[config.mk]
export PLATFORM = asap7
export DESIGN_NAME = decode_issue
export DESIGN_NICKNAME = d
export VERILOG_FILES = /design/src/rtl/decode_pkg.sv /design/src/rtl/decode_issue_scoreboard.sv /design/src/rtl/decode_issue.sv
export SDC_FILE = /design/constraint.sdc
export NUM_CORES = 1
export LEC_CHECK = 0
export BUFFER_PORTS_ARGS = -buffer_cell BUFx2_ASAP7_75t_R
export CAP_MARGIN = 10
export CORE_MARGIN = 3
export CORE_UTILIZATION = 48
export CORNER = WC
export CTS_BUF_LIST = BUFx16f_ASAP7_75t_R
export DETAILED_ROUTE_END_ITERATION = 10
export MAX_ROUTING_LAYER = M5
export PLACE_DENSITY = 0.79
export SETUP_SLACK_MARGIN = 5.0
export SLEW_MARGIN = 20
export SYNTH_ARGS = -nofsm -noshare
export SYNTH_HDL_FRONTEND = slang
export SYNTH_HIERARCHICAL = 1
export SYNTH_MINIMUM_KEEP_SIZE = 0
export SYNTH_SLANG_ARGS = --single-unit
[constraint.sdc]
# times in ps, capacitances in fF
create_clock -name clk -period 565 [get_ports clk]
set_clock_uncertainty 10 [all_clocks]
set_input_delay 84.75 -clock clk [delete_from_list [all_inputs] [get_ports clk]]
set_output_delay 84.75 -clock clk [all_outputs]
set_load 0.5 [all_outputs]
[src/rtl/decode_pkg.sv]
// decode_pkg: shared widths, instruction field positions and opcode classification
// for the decode/issue stage.
`default_nettype none

package decode_pkg;

  localparam int XLEN  = 16;
  localparam int NREGS = 16;
  localparam int REG_W = 4;

  localparam int OPC_LSB = 12;
  localparam int RD_LSB  = 8;
  localparam int RS1_LSB = 4;
  localparam int RS2_LSB = 0;

  localparam logic [3:0] OP_NOP   = 4'h0;
  localparam logic [3:0] OP_ADDI  = 4'h8;
  localparam logic [3:0] OP_LOAD  = 4'h9;
  localparam logic [3:0] OP_STORE = 4'hA;
  localparam logic [3:0] OP_BEQ   = 4'hB;
  localparam logic [3:0] OP_RSV_C = 4'hC;
  localparam logic [3:0] OP_RSV_D = 4'hD;
  localparam logic [3:0] OP_RSV_E = 4'hE;
  localparam logic [3:0] OP_HALT  = 4'hF;

  typedef struct packed {
    logic reads_rs1;
    logic reads_rs2;
    logic writes_rd;
    logic illegal;
  } op_class_t;

  // Reserved opcodes behave as NOP (no reads, no write) but are flagged illegal.
  function automatic op_class_t classify(input logic [3:0] opcode);
    op_class_t c;
    c = '0;
    case (opcode)
      OP_NOP, OP_HALT: begin
        c = '0;
      end
      OP_ADDI, OP_LOAD: begin
        c.reads_rs1 = 1'b1;
        c.writes_rd = 1'b1;
      end
      OP_STORE, OP_BEQ: begin
        c.reads_rs1 = 1'b1;
        c.reads_rs2 = 1'b1;
      end
      OP_RSV_C, OP_RSV_D, OP_RSV_E: begin
        c.illegal = 1'b1;
      end
      default: begin
        c.reads_rs1 = 1'b1;
        c.reads_rs2 = 1'b1;
        c.writes_rd = 1'b1;
      end
    endcase
    return c;
  endfunction

endpackage

`default_nettype wire

[src/rtl/decode_issue_scoreboard.sv]
// decode_issue_scoreboard: pending-write vector with set/clear/kill updates and
// hazard queries that see a same-cycle writeback as already complete.
`default_nettype none

module decode_issue_scoreboard
  import decode_pkg::*;
(
  input  logic             clk,
  input  logic             reset_n,
  input  logic             i_set_en,
  input  logic [REG_W-1:0] i_set_idx,
  input  logic             i_clr_en,
  input  logic [REG_W-1:0] i_clr_idx,
  input  logic             i_kill_en,
  input  logic [REG_W-1:0] i_kill_idx,
  input  logic [REG_W-1:0] i_q_rs1,
  input  logic [REG_W-1:0] i_q_rs2,
  input  logic [REG_W-1:0] i_q_rd,
  output logic             o_pend_rs1,
  output logic             o_pend_rs2,
  output logic             o_pend_rd,
  output logic [NREGS-1:0] o_busy
);

  logic [NREGS-1:0] r_busy;
  logic [NREGS-1:0] w_busy_nxt;

  function automatic logic pending(input logic [REG_W-1:0] idx);
    return r_busy[idx] && !(i_clr_en && (i_clr_idx == idx));
  endfunction

  assign o_pend_rs1 = pending(i_q_rs1);
  assign o_pend_rs2 = pending(i_q_rs2);
  assign o_pend_rd  = pending(i_q_rd);
  assign o_busy     = r_busy;

  // Clears first so that a set to the same index in the same cycle wins.
  always_comb begin
    w_busy_nxt = r_busy;
    if (i_clr_en)  w_busy_nxt[i_clr_idx]  = 1'b0;
    if (i_kill_en) w_busy_nxt[i_kill_idx] = 1'b0;
    if (i_set_en)  w_busy_nxt[i_set_idx]  = 1'b1;
  end

  always_ff @(posedge clk or negedge reset_n) begin
    if (!reset_n) r_busy <= '0;
    else          r_busy <= w_busy_nxt;
  end

endmodule

`default_nettype wire

[src/rtl/decode_issue.sv]
// decode_issue: decodes one instruction per cycle, stalls on scoreboard hazards
// and holds the issued instruction in a single ID/EX output register.
`default_nettype none

module decode_issue
  import decode_pkg::*;
(
  input  logic             clk,
  input  logic             reset_n,
  input  logic             in_valid,
  output logic             in_ready,
  input  logic [XLEN-1:0]  in_instr,
  input  logic [XLEN-1:0]  in_pc,
  output logic [REG_W-1:0] RegRead1,
  output logic [REG_W-1:0] RegRead2,
  input  logic [XLEN-1:0]  ReadData1,
  input  logic [XLEN-1:0]  ReadData2,
  input  logic             wb_valid,
  input  logic [REG_W-1:0] wb_reg,
  input  logic             flush,
  output logic             out_valid,
  input  logic             out_ready,
  output logic [3:0]       out_opcode,
  output logic [REG_W-1:0] out_rd,
  output logic [XLEN-1:0]  out_op_a,
  output logic [XLEN-1:0]  out_op_b,
  output logic [XLEN-1:0]  out_imm,
  output logic [XLEN-1:0]  out_pc,
  output logic             out_writes_rd,
  output logic             out_illegal,
  output logic [NREGS-1:0] busy
);

  logic [3:0]       w_opcode;
  logic [REG_W-1:0] w_rd;
  logic [REG_W-1:0] w_rs1;
  logic [REG_W-1:0] w_rs2;
  logic [XLEN-1:0]  w_imm;
  op_class_t        w_cls;
  logic             w_pend_rs1;
  logic             w_pend_rs2;
  logic             w_pend_rd;
  logic             w_hazard;
  logic             w_space;
  logic             w_issue;
  logic             w_kill;

  logic             r_out_valid;
  logic [3:0]       r_out_opcode;
  logic [REG_W-1:0] r_out_rd;
  logic [XLEN-1:0]  r_out_op_a;
  logic [XLEN-1:0]  r_out_op_b;
  logic [XLEN-1:0]  r_out_imm;
  logic [XLEN-1:0]  r_out_pc;
  logic             r_out_writes_rd;
  logic             r_out_illegal;

  assign w_opcode = in_instr[OPC_LSB +: 4];
  assign w_rd     = in_instr[RD_LSB  +: REG_W];
  assign w_rs1    = in_instr[RS1_LSB +: REG_W];
  assign w_rs2    = in_instr[RS2_LSB +: REG_W];
  assign w_imm    = {{(XLEN-REG_W){w_rs2[REG_W-1]}}, w_rs2};
  assign w_cls    = classify(w_opcode);

  assign RegRead1 = w_rs1;
  assign RegRead2 = w_rs2;

  assign w_hazard = (w_cls.reads_rs1 && w_pend_rs1) ||
                    (w_cls.reads_rs2 && w_pend_rs2) ||
                    (w_cls.writes_rd && w_pend_rd);
  assign w_space  = !r_out_valid || out_ready;
  assign in_ready = w_space && !w_hazard && !flush;
  assign w_issue  = in_valid && in_ready;
  // A flushed entry will never write back, so release its destination.
  assign w_kill   = flush && r_out_valid && r_out_writes_rd;

  decode_issue_scoreboard u_scoreboard (
    .clk        (clk),
    .reset_n    (reset_n),
    .i_set_en   (w_issue && w_cls.writes_rd),
    .i_set_idx  (w_rd),
    .i_clr_en   (wb_valid),
    .i_clr_idx  (wb_reg),
    .i_kill_en  (w_kill),
    .i_kill_idx (r_out_rd),
    .i_q_rs1    (w_rs1),
    .i_q_rs2    (w_rs2),
    .i_q_rd     (w_rd),
    .o_pend_rs1 (w_pend_rs1),
    .o_pend_rs2 (w_pend_rs2),
    .o_pend_rd  (w_pend_rd),
    .o_busy     (busy)
  );

  always_ff @(posedge clk or negedge reset_n) begin
    if (!reset_n) begin
      r_out_valid     <= 1'b0;
      r_out_opcode    <= '0;
      r_out_rd        <= '0;
      r_out_op_a      <= '0;
      r_out_op_b      <= '0;
      r_out_imm       <= '0;
      r_out_pc        <= '0;
      r_out_writes_rd <= 1'b0;
      r_out_illegal   <= 1'b0;
    end else if (w_issue) begin
      r_out_valid     <= 1'b1;
      r_out_opcode    <= w_opcode;
      r_out_rd        <= w_rd;
      r_out_op_a      <= ReadData1;
      r_out_op_b      <= ReadData2;
      r_out_imm       <= w_imm;
      r_out_pc        <= in_pc;
      r_out_writes_rd <= w_cls.writes_rd;
      r_out_illegal   <= w_cls.illegal;
    end else if (flush || out_ready) begin
      r_out_valid     <= 1'b0;
    end
  end

  assign out_valid     = r_out_valid;
  assign out_opcode    = r_out_opcode;
  assign out_rd        = r_out_rd;
  assign out_op_a      = r_out_op_a;
  assign out_op_b      = r_out_op_b;
  assign out_imm       = r_out_imm;
  assign out_pc        = r_out_pc;
  assign out_writes_rd = r_out_writes_rd;
  assign out_illegal   = r_out_illegal;

endmodule

`default_nettype wire

==> results of run 1 <==
synth_stat cells, drive strengths merged:
library cell    n  share of area (%)
BUF            68                9.4
OR2             3               0.37
OA33            4               0.83
AOI22           7                1.4
AND4            5               0.79
TIEHI           2               0.12
OR3             9                1.1
OR4             7                1.0
DFFASRHQN      79                 43
AND3           71                9.0
AO32           17                2.8
XOR2           11                2.5
OA211          26                4.3
NOR2            2               0.25
AO21           62                8.9
INV           106                6.6
NOR3            1               0.23
OA21            2               0.29
AND2            9                1.1
AOI21           1               0.17
AND5            1               0.17
OAI21           3               0.50
OR5             8                1.3
NAND2          33                4.2
worst paths after layout:
check                                       startpoint          end  slack (ps)  depth (start not counted)
min in group clk                                 flush    out_valid          27                          2
worst max register to register  u_scoreboard/o_busy[3]    out_pc[5]         -72                         12
worst max-delay path            u_scoreboard/o_busy[3]    out_pc[5]         -72                         12
worst min-delay path                           reset_n   out_pc[14]          12                          1
max in group asynchronous                      reset_n    out_rd[1]         380                          3
worst min register to register             out_op_b[5]  out_op_b[5]          93                          2
cells by family after synthesis:
group | count (synthesis) | share of synthesized area (%)
buffers and inverters | 174 | 16.0
AO/OA/AOI/OAI | 122 | 19.3
other | 2 | 0.124
XOR/XNOR | 11 | 2.51
AND/OR/NAND/NOR | 149 | 19.5
flip-flops | 79 | 42.5
state kept, by name, summed over array words and instances, names as in the netlist:
register / count
out_illegal: 1
out_imm: 4
out_op_a: 16
out_op_b: 16
out_opcode: 4
out_pc: 16
out_rd: 4
out_valid: 1
out_writes_rd: 1
u_scoreboard/o_busy: 16
critical path, cell delays in order (launching register included):
cell and delay (ps):
DFFASRHQNx1 121, NAND2x1 34, OA211x2 43, OA33x2 37, AND4x2 52, NAND2x1 16, OA211x2 48, OA211x2 62
BUFx6f 32, BUFx12f 27, NAND2x2 31, BUFx12f 42, AO21x2 36
timing repair:
action	4_1_cts	5_1_grt
pin swaps	7	2
endpoints found under the setup margin	80	80
setup buffers	2	0
hold buffers	0	0
gates resized for setup	10	6
power groups by stage:
stage / Clock [mW] / Combinational [mW] / Sequential [mW]
after global placement: 0 / 0.188 / 0.174
after global routing: 0.156 / 0.205 / 0.174
after CTS: 0.152 / 0.193 / 0.172
after detailed placement: 0 / 0.190 / 0.174
after floorplan: 0 / 0.119 / 0.172
final: 0.151 / 0.193 / 0.172
through the flow:
stage               util, %  setup slack [ps]  instance area, um2  hold slack [ps]
floorplan                 -             -43.0                74.3             46.5
global placement       62.5             -59.4                87.3             92.4
detailed placement     62.5             -68.6                87.3             92.0
CTS                    65.7             -68.8                91.8             24.3
global route           66.4             -82.1                92.8             9.58
finish                 66.4             -72.2                92.8             11.7
routing by layer:
layer	wire length [um]	track usage, %	vias to the layer above
M1	-	-	2212
M2	706	15.6	3257
M3	963	14.5	552
M4	335	4.25	120
M5	177	3.88	0
M6	0	-	0
M7	0	-	-
final cells by class:
type	count	share of cell area, %
clock buffers	9	3.11
tie cells	79	3.72
inverters	106	5.04
clock inverters	7	0.974
repair buffers	240	20.3
flip-flops and latches	79	32.3
well taps	86	2.70
multi-input cells	282	31.9
==> reports/metrics.yaml, run 1 <==
clock_tree:
  numClockSinks: 79
  htree_levels: 3
  clk_pin_slew_ps: 16
  cts_buffers: 9
  clk_path_buf_depth: 2
  clk_latency_ps: 66
  cts_tree: "built"
  ctsRootBufferMaster: "BUFx16f"
flow_run:
  maxCapViolations: 0
timing:
  drv_slew: 0
  slew_headroom_pct: 40.6
  worst_slack_ps: -72.2
  fin_crit_ps: 637
  setup_violations: 80
  rsz0062_at_grt: "yes"
  worst_pin_slew_ps: 190
  fin_setup_tns_ps: -5173
  hold_viol: 0
  post-route-period-util_pct: 113
  clock.fmax_mhz: 1570
synthesis:
  synth_cell_types: 33
  ys_ff_latch: 79
  ys_warn_count: 33
  syn_avg_cell_area_um2: 0.131
  seq_area_frac_synth_pct: 42.5
  syn_area_um2: 70.4
  synthCells: 537
place:
  gp_congestion: 0.642
  numPortBuffers: 173
  dp.cells: 868
  place_hpwl_um: 1740
setup_path:
  worstPathRequired_ps: 587
  worstSetupPathType: "flip-flop to flip-flop"
  cp-end-kind: "flip-flop"
  crit_fanout: 26
  crit_path_start_kind: "flip-flop"
  crit_arrival_ps: 660
pwr:
  ir_drop_mv: 3.19
  clock_power_share_pct: 29.3
  p_int_uw: 353
  power_frac_comb_pct: 37.3
  powerDensity_mw_per_mm2: 5570
  power_uw: 516
  seq_power_share_pct: 33.3
  p_sw_uw: 162
  switching_share_pct: 31.5
  total_leakage_power_nw: 991
finish:
  final-seq-area_um2: 29.9
  drive_gt1_share_pct: 47.8
  final_common_cell: "BUFx2"
  insertedDiodeCount: 0
  fillers: 723
  multiInputGateArea_um2: 29.6
  final_cells: 888
  most-common-layout-cells: "BUFx2, INVx1, DFFASRHQNx1, TIEHIx1, AND3x1"
  fin_nets: 871
  syn2layout_area_growth_pct: 31.8
drt:
  vias_per_cell: 6.92
  ant_nets: 0
  drt-initial-drc-count: 159
  routedWlPerCell_um: 2.46
  drc: 0
  routed_wl_um: 2180
  first_pass_iters: 4
  vias: 6141
die:
  rows: 43
  core_um2: 140
  die_w_um: 18.1
  io_pins: 174
  die_y_um: 18.1
  start_util_pct: 50.4
  dieArea_um2: 328
global_routing:
  gr-total-overflow: 0
  grt_pass1_vias: 5575
  grt_pass1_wl_um: 3190
  grt_usage_pct: 10.1
  grt_max_degree: 54
worst_hold_path:
  hp-class: "primary input to asynchronous set/reset pin"
run_status:
  violations: "setup timing"
  status: "finished with violations"
Note: power is estimated with default switching activity, not from simulation.
==> inputs of run 2 (changes only) <==
CORE_UTILIZATION = 57   (was 48)
PLACE_DENSITY = 0.88   (was 0.79)
clock period = 780 ps   (was 565 ps; I/O delays follow)
==> reports/metrics.yaml, run 2 (same netlist as run 1, synthesis figures left out) <==
timing:
  setup_violations: 0
  post-route-period-util_pct: 86.0
  slew_headroom_pct: 29.3
  worst_pin_slew_ps: 226
  hold_viol: 0
  drv_slew: 0
  rsz0062_at_grt: "no"
  fin_crit_ps: 671
  worst_slack_ps: 109
  clock.fmax_mhz: 1490
  fin_setup_tns_ps: 0
die:
  io_pins: 174
  die_w_um: 17.1
  dieArea_um2: 293
  die_y_um: 17.1
  start_util_pct: 58.9
  rows: 40
  core_um2: 120
clock_tree:
  numClockSinks: 79
  hold_buffers: 0
  cts_buffers: 9
  cts_setup_buffers: 0
  postCtsResizedCells: 0
  htree_levels: 3
  cts_tree: "built"
  clk_latency_ps: 65
  ctsRootBufferMaster: "BUFx16f"
  clk_pin_slew_ps: 16
  clk_path_buf_depth: 2
drt:
  first_pass_iters: 4
  ant_nets: 0
  drc: 0
  routed_wl_um: 2070
  drt-initial-drc-count: 195
  vias_per_cell: 7.23
  routedWlPerCell_um: 2.52
  vias: 5936
setup_path:
  crit_path_start_kind: "primary input"
  critPathBufInv: 2
  crit_cells: 11
  worstPathRequired_ps: 800
  crit_fanout: 46
  reg2reg_slack_ps: 121
  reg2reg_to: "out_illegal"
  worstRegToRegCells: 10
  cp_cell_sequence: "BUFx2, NAND2x1, OA211x2, OR4x1, AND4x2, NAND2x1, OA211x2, OA211x2, BUFx3, AND5x1, AO21x2"
  crit_family: "simple AND/OR/NAND/NOR gates"
  worstSetupPathType: "primary input to flip-flop"
  critPathSlowestCell: "BUFx3"
  max_stage_delay_ps: 90
  critPathLaunch: "in_instr[8]"
  crit_end: "out_illegal"
  crit_path_frequent_cell: "OA211x2"
  r2r-start: "u_scoreboard/o_busy[11]"
  crit_arrival_ps: 690
  cp-end-kind: "flip-flop"
finish:
  post-route-util_pct: 72.0
  final_common_cell: "BUFx2"
  drive_gt1_share_pct: 42.6
  fin_nets: 810
  most-common-layout-cells: "BUFx2, INVx1, DFFASRHQNx1, TIEHIx1, AND3x1"
  syn2layout_area_growth_pct: 22.2
  insertedDiodeCount: 0
  fillers: 568
place:
  dp_slack_ps: 52.9
  gp_congestion: 0.685
  place_hpwl_um: 1600
  numPortBuffers: 173
worst_hold_path:
  min-delay-start: "flush"
  hp-class: "primary input to flip-flop"
global_routing:
  grt_max_degree: 49
  grt_usage_pct: 10.6
  grt_pass1_vias: 5364
  grt_pass1_wl_um: 3080
  gr-total-overflow: 0
pwr:
  seq_power_share_pct: 34.8
  total_leakage_power_nw: 855
  power_frac_comb_pct: 36.1
  clock_power_share_pct: 29.1
  ir_drop_mv: 3.53
  powerDensity_mw_per_mm2: 4190
  p_sw_uw: 113
  p_int_uw: 247
  switching_share_pct: 31.2
run_status:
  status: "completed"
flow_run:
  maxCapViolations: 0
[run 2: cell type report]
type	count	area [um2]	share of cell area, %
tie	79	3.46	4.01
inverter	106	4.68	5.44
tap	80	2.33	2.71
timing repair buffer	179	13.2	15.3
clock buffer	9	2.89	3.35
multi-input combinational	282	29.1	33.8
sequential	79	29.9	34.8
clock inverter	7	0.510	0.593
[run 2: power groups by stage]
stage / registers [mW] / logic, mW / clock network (mW)
2_1_floorplan: 0.125 / 0.0856 / 0
3_3_place_gp: 0.126 / 0.129 / 0
3_5_place_dp: 0.127 / 0.130 / 0
4_1_cts: 0.126 / 0.132 / 0.105
5_1_grt: 0.127 / 0.138 / 0.108
6_report: 0.126 / 0.130 / 0.105
[run 2: worst min-delay path by stage]
stage	to	cells past startpoint
floorplan	out_illegal	0
global placement	out_op_b[5]	2
detailed placement	out_op_b[4]	2
CTS	out_valid	2
global route	out_valid	2
finish	out_valid	2
[run 2: per-stage QoR]
stage	hold slack [ps]	std cells	total power [mW]	cell area (um2)
3_5_place_dp	91.8	805	0.257	82.7
4_1_cts	60.7	821	0.362	86.1
2_1_floorplan	78.8	614	0.210	73.8
3_3_place_gp	92.4	805	0.255	82.7
5_1_grt	60.3	821	0.373	86.1
6_report	62.4	821	0.360	86.1
[run 2: layer usage]
layer / track usage, % / vias to the layer above / wire [um]
M1: - / 2090 / -
M4: 3.15 / 174 / 286
M5: 4.80 / 0 / 194
M7: - / - / 0
M3: 16.6 / 636 / 1000
M2: 15.4 / 3036 / 585
M6: - / 0 / 0
==> inputs of run 3 (changes only) <==
GPL_TIMING_DRIVEN = 0   (was not set)
==> reports/metrics.yaml, run 3 (same netlist as run 1, synthesis figures left out) <==
finish:
  insertedDiodeCount: 0
  final_area_um2: 92.8
  final_common_cell: "BUFx2"
  final_cells: 881
  drive_gt1_share_pct: 47.1
  most-common-layout-cells: "BUFx2, INVx1, DFFASRHQNx1, TIEHIx1, AND3x1"
  fillers: 570
  post-route-util_pct: 77.6
  fin_nets: 870
  syn2layout_area_growth_pct: 31.8
die:
  die_w_um: 17.1
  rows: 40
  io_pins: 174
  core_um2: 120
  die_y_um: 17.1
  start_util_pct: 58.9
  dieArea_um2: 293
place:
  dp.cells: 865
  gp_congestion: 0.649
  place_area_um2: 89.1
  place_hpwl_um: 1720
  numPortBuffers: 169
drt:
  ant_nets: 0
  vias: 6115
  wl_m4_um: 276
  routed_wl_um: 2120
  routedWlPerCell_um: 2.41
  m2_length_um: 609
  drc: 0
  vias_per_cell: 6.94
  drt-initial-drc-count: 161
  route.m3.wl_um: 1020
  first_pass_iters: 4
pwr:
  powerDensity_mw_per_mm2: 4050
  switching_share_pct: 31.1
  ir_drop_mv: 3.80
  seq_power_share_pct: 33.4
  p_sw_uw: 117
  p_int_uw: 258
  total_leakage_power_nw: 994
  clock_power_share_pct: 28.4
  power_frac_comb_pct: 38.2
setup_path:
  critPathSlowestCell: "AND4x2"
  cp_cell_sequence: "BUFx2, BUFx6f, BUFx6f, OA211x2, OA33x2, AND4x2, NAND2x1, OA211x2, OA211x2, BUFx6f, BUFx4f, BUFx2"
  max_stage_delay_ps: 60
  crit_arrival_ps: 599
  worstSetupPathType: "primary input to output port"
  cp-end-kind: "output port"
  crit_family: "buffers and inverters"
  crit_cells: 12
  crit_path_start_kind: "primary input"
  critPathBufInv: 6
  worstPathRequired_ps: 653
  worstRegToRegCells: 12
  crit_fanout: 10
global_routing:
  grt_usage_pct: 11.0
  grt_pass1_vias: 5560
  grt_pass1_wl_um: 3150
  grt_max_degree: 32
  gr-total-overflow: 0
clock_tree:
  cts_buffers: 9
  clk_latency_ps: 66
  cts_setup_buffers: 0
  cts_tree: "built"
  clk_pin_slew_ps: 16
  ctsRootBufferMaster: "BUFx16f"
  clk_path_buf_depth: 2
  numClockSinks: 79
  postCtsResizedCells: 0
  htree_levels: 3
  hold_buffers: 0
timing:
  clock.fmax_mhz: 1380
  rsz0062_at_grt: "no"
  fin_crit_ps: 726
  setup_violations: 0
  post-route-period-util_pct: 93.1
  worst_pin_slew_ps: 137
  fin_setup_tns_ps: 0
  drv_slew: 0
  hold_viol: 0
  slew_headroom_pct: 57.0
flow_run:
  maxCapViolations: 0
worst_hold_path:
  hp-class: "primary input to asynchronous set/reset pin"
run_status:
  status: "completed"
==> run 3: cell count changes in the layout (fill, tap and decap cells not counted), sizes merged <==
cell | before | now
BUF | 188 | 248
CKINVDC | 0 | 1
INV | 113 | 112
==> run 3: path summary, 6_finish.rpt <==
check	slack, ps	to	start
setup reg to reg	104	u_scoreboard/o_busy[1]	u_scoreboard/o_busy[3]
min in group clk	59	out_valid	flush
max in group asynchronous	566	u_scoreboard/o_busy[11]	reset_n
setup / recovery	54	in_ready	in_instr[8]
hold reg to reg	95	out_op_b[3]	out_op_b[3]
hold / removal	55	out_pc[2]	reset_n
==> run 3: per-layer routing <==
metal / vias to the layer above / global-route usage, % / part of all wire, %
M4: 168 / 3.65 / 13
M5: 0 / 5.46 / 10
M7: - / - / 0
M6: 0 / - / 0
M3: 545 / 16.9 / 48
M1: 2210 / - / -
M2: 3192 / 15.5 / 29
==> run 3: through the flow <==
step,hold WS [ps],power [mW],setup WS (ps)
2_1_floorplan,78.8,0.210,117
3_3_place_gp,92.6,0.267,37.8
3_5_place_dp,93.1,0.271,31.6
4_1_cts,53.6,0.378,60.6
5_1_grt,53.0,0.389,46.4
6_report,55.0,0.376,54.2
==> run 3: power groups by stage <==
stage	clock (mW)	combinational (mW)	sequential, mW
floorplan	0	0.0856	0.125
global placement	0	0.141	0.126
detailed placement	0	0.144	0.127
CTS	0.107	0.145	0.125
global route	0.111	0.152	0.127
finish	0.107	0.143	0.125
==> run 3: cell type report <==
type	instances	area, um2	area share [%]
tie	79	3.46	3.72
inverter	106	4.68	5.04
buffer	68	6.59	7.10
clock inverter	7	0.787	0.849
multi-input combinational	282	29.1	31.4
sequential	79	29.9	32.3
tap	80	2.33	2.51
timing repair buffer	171	13.0	14.0
clock buffer	9	2.89	3.11
